## src/rtl/mux_scan_sequencer.sv

```systemverilog
// rtl/mux_scan_sequencer.sv - steps a 4:1 mux select through channels 0..3 and captures a snapshot
// Each select is held DWELL cycles; only the last cycle of each dwell is sampled.
module mux_scan_sequencer #(
  parameter int DWELL = 2
) (
  input  logic       clk,
  input  logic       rst_n,
  input  logic       start,
  input  logic       mux_out,
  input  logic       snap_ready,
  output logic [1:0] ss,
  output logic [3:0] snap,
  output logic       snap_valid,
  output logic       busy,
  output logic       overrun
);

  localparam int CW = $clog2(DWELL) + 1;
  localparam logic [CW-1:0] LAST = CW'(DWELL - 1);

  typedef enum logic [1:0] {IDLE, SCAN, OUT} state_t;

  state_t        state, next_state;
  logic [CW-1:0] cnt;
  logic [2:0]    cap;
  logic          dwell_done;
  logic          scan_done;

  always_comb begin
    dwell_done = (state == SCAN) && (cnt == LAST);
    scan_done  = dwell_done && (ss == 2'd3);
    next_state = state;
    case (state)
      IDLE:    if (start) next_state = SCAN;
      SCAN:    if (scan_done) next_state = OUT;
      OUT:     if (snap_ready) next_state = IDLE;
      default: next_state = IDLE;
    endcase
  end

  always_ff @(posedge clk or negedge rst_n) begin
    if (!rst_n) state <= IDLE;
    else        state <= next_state;
  end

  always_ff @(posedge clk or negedge rst_n) begin
    if (!rst_n) begin
      ss         <= 2'd0;
      cnt        <= '0;
      cap        <= 3'd0;
      snap       <= 4'd0;
      snap_valid <= 1'b0;
      overrun    <= 1'b0;
    end else begin
      overrun <= start && (state != IDLE);
      case (state)
        IDLE: begin
          if (start) begin
            ss  <= 2'd0;
            cnt <= '0;
            cap <= 3'd0;
          end
        end
        SCAN: begin
          if (dwell_done) begin
            cnt <= '0;
            if (ss == 2'd3) begin
              // Channel 3 goes straight into the snapshot, bypassing cap.
              snap       <= {mux_out, cap};
              snap_valid <= 1'b1;
              ss         <= 2'd0;
            end else begin
              cap <= cap | (3'(mux_out) << ss);
              ss  <= ss + 2'd1;
            end
          end else begin
            cnt <= cnt + CW'(1);
          end
        end
        OUT: begin
          if (snap_ready) snap_valid <= 1'b0;
        end
        default: ;
      endcase
    end
  end

  assign busy = (state != IDLE);

endmodule

```

## config.mk

```make
export PLATFORM = ihp-sg13g2
export DESIGN_NAME = mux_scan_sequencer
export DESIGN_NICKNAME = d
export VERILOG_FILES = /design/src/rtl/mux_scan_sequencer.sv
export SDC_FILE = /design/constraint.sdc
export NUM_CORES = 1
export LEC_CHECK = 0
export ABC_CLOCK_PERIOD_IN_PS = 1130
export BUFFER_PORTS_ARGS = -buffer_cell sg13g2_buf_2
export CORE_MARGIN = 20
export CORE_UTILIZATION = 30
export DETAILED_ROUTE_END_ITERATION = 10
export HOLD_SLACK_MARGIN = 0.02
export PLACE_DENSITY = 0.51
export SYNTH_ARGS = -nofsm -noshare
export SYNTH_HDL_FRONTEND = slang
export SYNTH_SLANG_ARGS = --single-unit
```

## constraint.sdc

```tcl
create_clock -name clk -period 1.13 [get_ports clk]
set_input_delay 0.113 -clock clk [delete_from_list [all_inputs] [get_ports clk]]
set_output_delay 0.113 -clock clk [all_outputs]
set_load 0.01 [all_outputs]
```

=== Yosys cells after proc, flatten, opt, wreduce, memory -nomap -nowiden ===
Cells that the tools add are included.

* Flip-flop bits (word level): 15
* Input bits: 5
* Output and inout bits: 9

* Muxes and demuxes: 18
* Shift-type cells: 1
* Equal/unequal tests: 10
* Add/sub/neg operators: 2
* Reduce and logical (&&, ||, !) cells: 13
* Bitwise operators: 1

{| class="wikitable"
|+ Operators by type and width
! cell !! count
|-
| 2-to-1 mux 2 bit || 7
|-
| != test 2 bit, second input constant || 5
|-
| 2-to-1 mux 3 bit || 3
|-
| AND reduction 3 bit || 3
|-
| case mux 2 bit (2 select lines) || 2
|-
| AND reduction 4 bit || 2
|-
| case mux 2 bit (3 select lines) || 1
|-
| case mux 3 bit (2 select lines) || 1
|-
| nonzero test 2 bit || 3
|-
| adder 2 x 1 -> 2 bit, second input constant || 2
|-
| equality test 2 x 1 -> 1 bit, second input constant || 2
|-
| equality test 2 bit, second input constant || 2
|-
| logical AND 1 bit || 3
|-
| 2-to-1 mux 1 bit || 3
|-
| bitwise OR 3 bit || 1
|-
| << shifter 1 x 2 -> 3 bit || 1
|-
| logical NOT 2 bit || 1
|-
| != test 2 x 1 -> 1 bit, second input constant || 1
|-
| case mux 1 bit (2 select lines) || 1
|-
| AND reduction 2 bit || 1
|}

=== Logic depth before layout (Yosys ltp) ===
Gate-level depths: netlist of run 1.

* Depth in word-level cells: 5
* Gate-level depth with buffers: 4
* Depth with buffers taken out: 3

=== Least setup slack after synthesis of run 1 ===
OpenSTA, ideal clock, no wires.

* Path type: reg2reg
* Start: register ss[0]
* End: register snap[0]
* Data arrival time: 0.809 ns
* Path slack: 0.199 ns
* Data required time: 1.008 ns
* Stages on the path, launching flop included: 4
* Path buffers: 0
* Path through: dfrbpq_1 nand3b_1 nor3_2 mux2_1

* Longest elaborated chain between the ends: 2

{| class="wikitable"
|+ Ends and longest elaborated chain
! item !! RTL line !! RTL
|-
| from (decl) || 11 || <nowiki>output logic [1:0] ss,</nowiki>
|-
| from (signal assigned) || 74 || <nowiki>ss <= ss + 2'd1;</nowiki>
|-
| equality test 2 bit || 67 || <nowiki>if (ss == 2'd3) begin</nowiki>
|-
| AND reduction 3 bit (no line) || n/a ||
|-
| to (signal assigned) || 69 || <nowiki>snap <= {mux_out, cap};</nowiki>
|-
| to (decl) || 12 || <nowiki>output logic [3:0] snap,</nowiki>
|}

Every way passes these cells.
A chain may end at the register's enable or synchronous reset.

=== Worst setup path in the final report of run 1 ===
* Start: register state[1]
* End: output port busy

* Longest elaborated chain between the ends: 1

{| class="wikitable"
|+ Ends and longest elaborated chain
! item !! RTL line !! RTL
|-
| from (decl) || 23 || <nowiki>state_t state, next_state;</nowiki>
|-
| from (signal assigned) || 43 || <nowiki>else state <= next_state;</nowiki>
|-
| nonzero test 2 bit || 88 || <nowiki>assign busy = (state != IDLE);</nowiki>
|-
| to (decl) || 14 || <nowiki>output logic busy,</nowiki>
|}

Every way passes these cells.

==> metrics.log, run 1 <==
[metrics] result of the run: completed
[metrics] PD cells: 1270 nW/um^2
[metrics] antenna fix cells: 0
[metrics] post-DP HPWL: 1590 microns
[metrics] final hold violation count: 0
[metrics] CTS tree: done
[metrics] unrepaired setup endpoints after global routing: no
[metrics] growth of design area from synthesis to finish: 15.4%
[metrics] number of max-fanout violations in the final report: 0
[metrics] # port buffers: 13
[metrics] total power: 0.00179 W
[metrics] total of cells resized after clock tree synthesis: 0
[metrics] detailed-route wire length: 2090 microns
[metrics] first-pass GRT wire length: 3220 microns
[metrics] Hold Path Cell Cnt: 2
[metrics] Initial Util: 0.319
[metrics] pins over their slew limit: 0
[metrics] aggregate global routing overflow: 0
[metrics] total clock buffers created by CTS: 5
[metrics] Metal4 track demand over resource: 0
[metrics] placeable core region: 3830 sq um
[metrics] achievable frequency: 1000 MHz
[metrics] proportion of layout cells with a drive suffix above 1: 0.256
[metrics] clock slew at the register clock pins of the worst setup and hold paths: 0.05 ns
[metrics] Worst setup EP type: primary output
[metrics] number of buffers inserted by post-CTS setup repair: 0
[metrics] final setup vio count: 0
[metrics] Post-Route Setup TNS: 0 ns
[metrics] area taken by flip-flops and latches: 735 sq um
[metrics] Crit path arrival time: 0.89 ns
[metrics] delay of the slowest cell on the worst path: 0.25 ns
[metrics] drt first pass iters: 3
[metrics] largest net degree at the start of global routing: 9
[metrics] total die area: 10,800 sq um
[metrics] count of unique library cells instantiated by Yosys: 23
[metrics] mean routed wirelength per cell: 24.2 microns
[metrics] Largest delay share family, worst path: buffers and inverters
[metrics] depth of the worst register-to-register path: 3
[metrics] Post-layout nets: 92
[metrics] number of tap instances: 0
[metrics] share of total power in the clock network: 0.119
[metrics] hold wc startpoint: start
[metrics] instance count of the mapped netlist: 64
[metrics] via count normalized by instance count: 5.58
[metrics] Crit path buffers/inverters: 2
[metrics] final estimated routing congestion in global placement: 0.484
[metrics] launching element type of the critical path: flop
[metrics] row count: 16
[metrics] net count of the mapped netlist: 69
[metrics] Top-Level Pins: 14
[metrics] synthesized flop and latch total: 15
[metrics] setup slack, reg-to-reg: 0.21 ns
[metrics] Worst Hold Class: input port to flop
[metrics] transition at the pin with the smallest max-transition slack: 0.239 ns
[metrics] GRT Total Usage: 0.0304
[metrics] share of total power in sequential cells: 0.609
[metrics] Multi-input gate area: 434 sq um
[metrics] final antenna-violating net count: 0
[metrics] cell-by-cell trace of the critical path: buf_1 -> or2_1 -> buf_2
[metrics] via count: 480
[metrics] number of H-tree levels: 2
[metrics] clock root cell: buf_2
[metrics] internal power summed over all cells: 0.00134 W
[metrics] Ys Warns: 1
[metrics] Leakage: 157 nW
[metrics] net switching share of the total power: 0.249
[metrics] initial antenna violation count: 0
[metrics] clock latency at the later pin of the worst-skew pair: 0.19 ns
[metrics] time the worst path needs with I/O delays and setup: 1.00 ns
[metrics] endpoint of the worst hold-timing path: overrun
[metrics] maximum clock skew at final layout: 0.00586 ns
[metrics] average cell area after synthesis: 19.1 sq um
[metrics] worst setup path category: flop to primary output
[metrics] Hold Buf Count CTS: 0
[metrics] CP max FO: 8
[metrics] Cell Area, Synth: 1220 sq um
[metrics] DRC violations left: 0
[metrics] combinational power share: 0.273
[metrics] die span in y: 104 microns
[metrics] via count of the first global-routing pass: 539
[metrics] maximum resistive drop on vdd: 0.00352 V
[metrics] grt Metal2 use: 0.0633
[metrics] slowest library cell on the worst path: dfrbpq_1
[metrics] number of design-rule violations left by the first detailed-router iteration: 21
[metrics] total net switching power: 0.000445 W
[metrics] Final period util: 0.885
[metrics] number of max-cap violations: 0
[metrics] number of clock sinks: 15
[metrics] normalized max-slew margin: 0.905
[metrics] number of filler cells placed in the layout: 248
[metrics] clock buffer depth: 2
[metrics] horizontal die dimension: 104 microns
[metrics] required time of the worst setup path: 1.02 ns
[metrics] worst reg2reg startpoint: ss[0]
[metrics] sequential cell area fraction in the yosys report: 0.601
[metrics] layer carrying the most global-route usage: Metal2
[metrics] grt Metal3 use: 0.0585
[metrics] FF-to-FF End: snap[1]
==> placed cells by master, fill, tap and decap left out, types with 3 or more instances in the layout <==
cell      synthesis  final
buf_1             1      5
mux2_1            5      5
dfrbpq_1         15     15
inv_1             7      8
buf_2             1     18
nand2b_1          3      3
o21ai_1          11     11
==> per-layer routing <==
layer | routed length, microns | share of wire
Metal2 | 1010 | 0.49
Metal3 | 1050 | 0.50
Metal4 | 22 | 0.011
Metal5 | 0 | 0
==> flip-flops by register name, summed over array words and instances (netlist names) <==
signal	cells
cap	3
cnt	2
overrun	1
snap	4
snap_valid	1
ss	2
state	2
==> final cells by class <==
cell class              instances  area share
inverters                       7      0.0270
clock inverters                 1     0.00386
clock buffers                   5      0.0321
multi-input cells              40       0.307
flip-flops and latches         15       0.521
repair buffers                 18       0.109
==> power groups by stage <==
| stage | logic, W | clock network [W] | registers [W] |
|---|---|---|---|
| after floorplan | 0.000301 | 0 | 0.00110 |
| after global placement | 0.000497 | 0 | 0.00109 |
| after detailed placement | 0.000493 | 0 | 0.00110 |
| after CTS | 0.000499 | 0.000221 | 0.00109 |
| after global routing | 0.000548 | 0.000247 | 0.00110 |
| final | 0.000487 | 0.000212 | 0.00109 |
==> per-stage QoR <==
step | utilization | hold WS [ns] | cells | setup WS (ns) | cell area, sq um
after floorplan | - | 0.200 | 64 | 0.199 | 1220
after global placement | 0.355 | 0.269 | 80 | 0.204 | 1360
after detailed placement | 0.355 | 0.273 | 80 | 0.196 | 1360
after CTS | 0.368 | 0.0829 | 86 | 0.119 | 1410
after global routing | 0.368 | 0.0664 | 86 | 0.0489 | 1410
final | 0.368 | 0.0882 | 86 | 0.130 | 1410
==> synth_stat cells <==
cell,instances,area share
nand3b_1,1,0.010
o21ai_1,11,0.082
nor3_2,1,0.013
nor3_1,2,0.015
a21oi_1,1,0.0074
nand2_1,2,0.012
nand2b_1,3,0.022
or2_2,1,0.0089
or2_1,2,0.015
or4_2,1,0.013
and2_1,1,0.0074
a21o_1,1,0.010
nand3_1,2,0.015
a22oi_1,1,0.0089
nor2_1,2,0.012
dfrbpq_1,15,0.60
buf_2,1,0.0074
buf_1,1,0.0059
or3_2,1,0.012
inv_1,7,0.031
nor2b_1,1,0.0074
nand4_1,1,0.0089
mux2_1,5,0.074
==> worst max path at each step <==
stage,startpoint,end,slack [ns],depth (start not counted)
6_report,state[1],busy,0.13,3
2_1_floorplan,ss[0],snap[0],0.20,3
3_5_place_dp,ss[0],snap[3],0.20,3
5_1_grt,state[1],busy,0.05,3
4_1_cts,state[1],busy,0.12,3
3_3_place_gp,cnt[0],snap[1],0.20,3
==> kinds of logic after synthesis <==
kind of cell | share of synthesized area
compound gates | 0.108
buf+inv | 0.0445
flops | 0.601
mux | 0.0742
simple gates | 0.172
Note: power is estimated with default switching activity, not from simulation.
==> run 2: changes to the inputs <==
--- a/config.mk
+++ b/config.mk
@@ -5,13 +5,13 @@
 export SDC_FILE = /design/constraint.sdc
 export NUM_CORES = 1
 export LEC_CHECK = 0
+export ABC_AREA = 1
 export ABC_CLOCK_PERIOD_IN_PS = 1130
 export BUFFER_PORTS_ARGS = -buffer_cell sg13g2_buf_2
 export CORE_MARGIN = 20
 export CORE_UTILIZATION = 30
 export DETAILED_ROUTE_END_ITERATION = 10
 export HOLD_SLACK_MARGIN = 0.02
-export PLACE_DENSITY = 0.51
 export SYNTH_ARGS = -nofsm -noshare
 export SYNTH_HDL_FRONTEND = slang
 export SYNTH_SLANG_ARGS = --single-unit
==> metrics.log, run 2 <==
[metrics] clock latency at the later pin of the worst-skew pair: 0.18 ns
[metrics] number of max-cap violations: 0
[metrics] commonest non-fill, non-tap cell in the layout: buf_2
[metrics] placeable core region: 3890 sq um
[metrics] number of clock sinks: 15
[metrics] PD cells: 1210 nW/um^2
[metrics] Metal4 wire len: 20 microns
[metrics] Most used DFF post-synth: dfrbpq_1
[metrics] DRC violations left: 0
[metrics] row count: 16
[metrics] hold wc startpoint: snap_ready
[metrics] total clock buffers created by CTS: 5
[metrics] required time of the worst setup path: 1.18 ns
[metrics] final antenna-violating net count: 0
[metrics] Leakage: 157 nW
[metrics] via count of the first global-routing pass: 571
[metrics] aggregate global routing overflow: 0
[metrics] time the worst path needs with I/O delays and setup: 0.916 ns
[metrics] maximum clock skew at final layout: 0.00531 ns
[metrics] horizontal die dimension: 105 microns
[metrics] Ys Warns: 1
[metrics] Post-Route Setup TNS: 0 ns
[metrics] post-DP HPWL: 1570 microns
[metrics] clock slew at the register clock pins of the worst setup and hold paths: 0.05 ns
[metrics] launching element type of the critical path: flop
[metrics] clock buffer depth: 2
[metrics] worst setup path category: flop to flop
[metrics] count of unique library cells instantiated by Yosys: 16
[metrics] final hold violation count: 0
[metrics] largest net degree at the start of global routing: 9
[metrics] detailed-route wire length: 1940 microns
[metrics] clock root cell: buf_2
[metrics] Final period util: 0.811
[metrics] maximum resistive drop on vdd: 0.00822 V
[metrics] net count of the mapped netlist: 83
[metrics] final setup vio count: 0
[metrics] CTS tree: done
[metrics] total of cells resized after clock tree synthesis: 0
[metrics] die span in y: 105 microns
[metrics] average cell area after synthesis: 16.0 sq um
[metrics] normalized max-slew margin: 0.914
[metrics] area fraction of the dominant cell type after synthesis: 0.589
[metrics] worst reg2reg startpoint: state[1]
[metrics] Worst setup EP type: flop
[metrics] antenna fix cells: 0
[metrics] unrepaired setup endpoints after global routing: no
[metrics] Post-layout nets: 104
[metrics] top area cells in the synthesized netlist: dfrbpq_1 59%, nand2_1 8.1%, inv_1 5.7%, nor2_1 4.7%, a21oi_1 4.4%
[metrics] proportion of layout cells with a drive suffix above 1: 0.255
[metrics] number of max-fanout violations in the final report: 0
[metrics] initial antenna violation count: 0
[metrics] ranking of synthesized cells by instance count: 15 x dfrbpq_1, 14 x nand2_1, 13 x inv_1
[metrics] top-count cell post-synth: dfrbpq_1
[metrics] Cell Area, Synth: 1250 sq um
[metrics] number of flip-flops in the largest register: 4
[metrics] Top-Level Pins: 14
[metrics] routed length on Metal2: 1020 microns
[metrics] Reg with most FFs: snap
[metrics] final standard cell utilization of the core: 0.364
[metrics] sequential cell area fraction in the yosys report: 0.589
[metrics] instance count of the mapped netlist: 78
[metrics] first-pass GRT wire length: 3290 microns
[metrics] number of H-tree levels: 2
[metrics] number of design-rule violations left by the first detailed-router iteration: 54
[metrics] mean routed wirelength per cell: 19.8 microns
[metrics] final estimated routing congestion in global placement: 0.494
[metrics] growth of design area from synthesis to finish: 13.5%
[metrics] largest registers: snap x4, cap x3
[metrics] launch point of the worst path: state[1]
[metrics] # port buffers: 13
[metrics] Metal3 routed wirelength: 898 microns
[metrics] via count: 539
[metrics] transition at the pin with the smallest max-transition slack: 0.215 ns
[metrics] Worst Hold Class: input port to flop
[metrics] number of buffers inserted by post-CTS setup repair: 0
[metrics] pins over their slew limit: 0
[metrics] Crit path arrival time: 0.96 ns
[metrics] Initial Util: 0.321
[metrics] library cell with the largest summed area after synthesis: dfrbpq_1
[metrics] total die area: 10,900 sq um
[metrics] via count normalized by instance count: 5.50
[metrics] commonest non-fill, non-tap cells in the layout: 18 x buf_2, 15 x dfrbpq_1, 14 x inv_1, 14 x nand2_1, 8 x nor2_1
[metrics] drt first pass iters: 4
[metrics] GRT Total Usage: 0.0291
[metrics] result of the run: completed
[metrics] CP max FO: 6
[metrics] Hold Buf Count CTS: 0
[metrics] synthesized flop and latch total: 15
[metrics] number of tap instances: 0
[metrics] achievable frequency: 1090 MHz
run 2: changes by cell type in the layout (fill, tap and decap cells not counted), sizes merged, moves of 3 or more:
cell,delta
or2,-3
a21oi,+5
nand2,+14
o21ai,-6
buf,-3
nor2,+7
mux2,-5
nand3,+3
inv,+8
run 2: final cells by class:
type	count	area [sq um]
Sequential cell	15	735
Clock inverter	1	5.44
Inverter	15	92.5
Fill cell	266	2470
Multi-Input combinational cell	47	406
Clock buffer	5	45.4
Timing Repair Buffer	15	132
run 2: through the flow:
| stage | hold WS [ns] | total power (W) | setup WS (ns) | cells | cell area (sq um) |
|---|---|---|---|---|---|
| after floorplan | 0.192 | 0.00135 | 0.399 | 78 | 1250 |
| after global placement | 0.271 | 0.00152 | 0.282 | 92 | 1370 |
| after detailed placement | 0.267 | 0.00153 | 0.226 | 92 | 1370 |
| after CTS | 0.0771 | 0.00173 | 0.202 | 98 | 1420 |
| after global routing | 0.0819 | 0.00182 | 0.115 | 98 | 1420 |
| final | 0.0847 | 0.00171 | 0.214 | 98 | 1420 |
run 2: cell families (layout without fill, tap and decap cells):
group	Yosys count	count (layout)	share of synthesized area
AO/OA/AOI/OAI	12	12	0.0886
flip-flops	15	15	0.589
buffers and inverters	16	36	0.0858
AND/OR/NAND/NOR	35	35	0.237
run 2: path summary, 6_finish.rpt:
| path | slack (ns) | cells after the start | to |
|---|---|---|---|
| min in group asynchronous | 0.18 | 1 | ss[0] |
| worst max register to register | 0.21 | 6 | snap[2] |
| worst min-delay path | 0.08 | 2 | snap_valid |
| worst min register to register | 0.29 | 2 | cnt[1] |
| max in group asynchronous | 0.66 | 2 | snap[2] |
| worst max-delay path | 0.21 | 6 | snap[2] |
run 2: report_power, final:
part           internal [W]  switching [W]  total [W]
combinational      0.000197       0.000257   0.000454
sequential         0.000977      0.0000772    0.00105
clock             0.0000898       0.000111   0.000201
run 2: critical path: stages (launching register included):
cell and delay (ns):
dfrbpq_1 0.23, inv_4 0.05, nand2_2 0.07, nor2_2 0.12, nand2b_2 0.10, buf_1 0.14
o21ai_1 0.09
run 2: layer usage:
metal | track usage | share of wire | up-vias
Metal5 | 0 | 0 | -
Metal4 | 0 | 0.010 | 0
Metal3 | 0.0482 | 0.46 | 4
Metal2 | 0.0709 | 0.53 | 242
Metal1 | - | - | 293
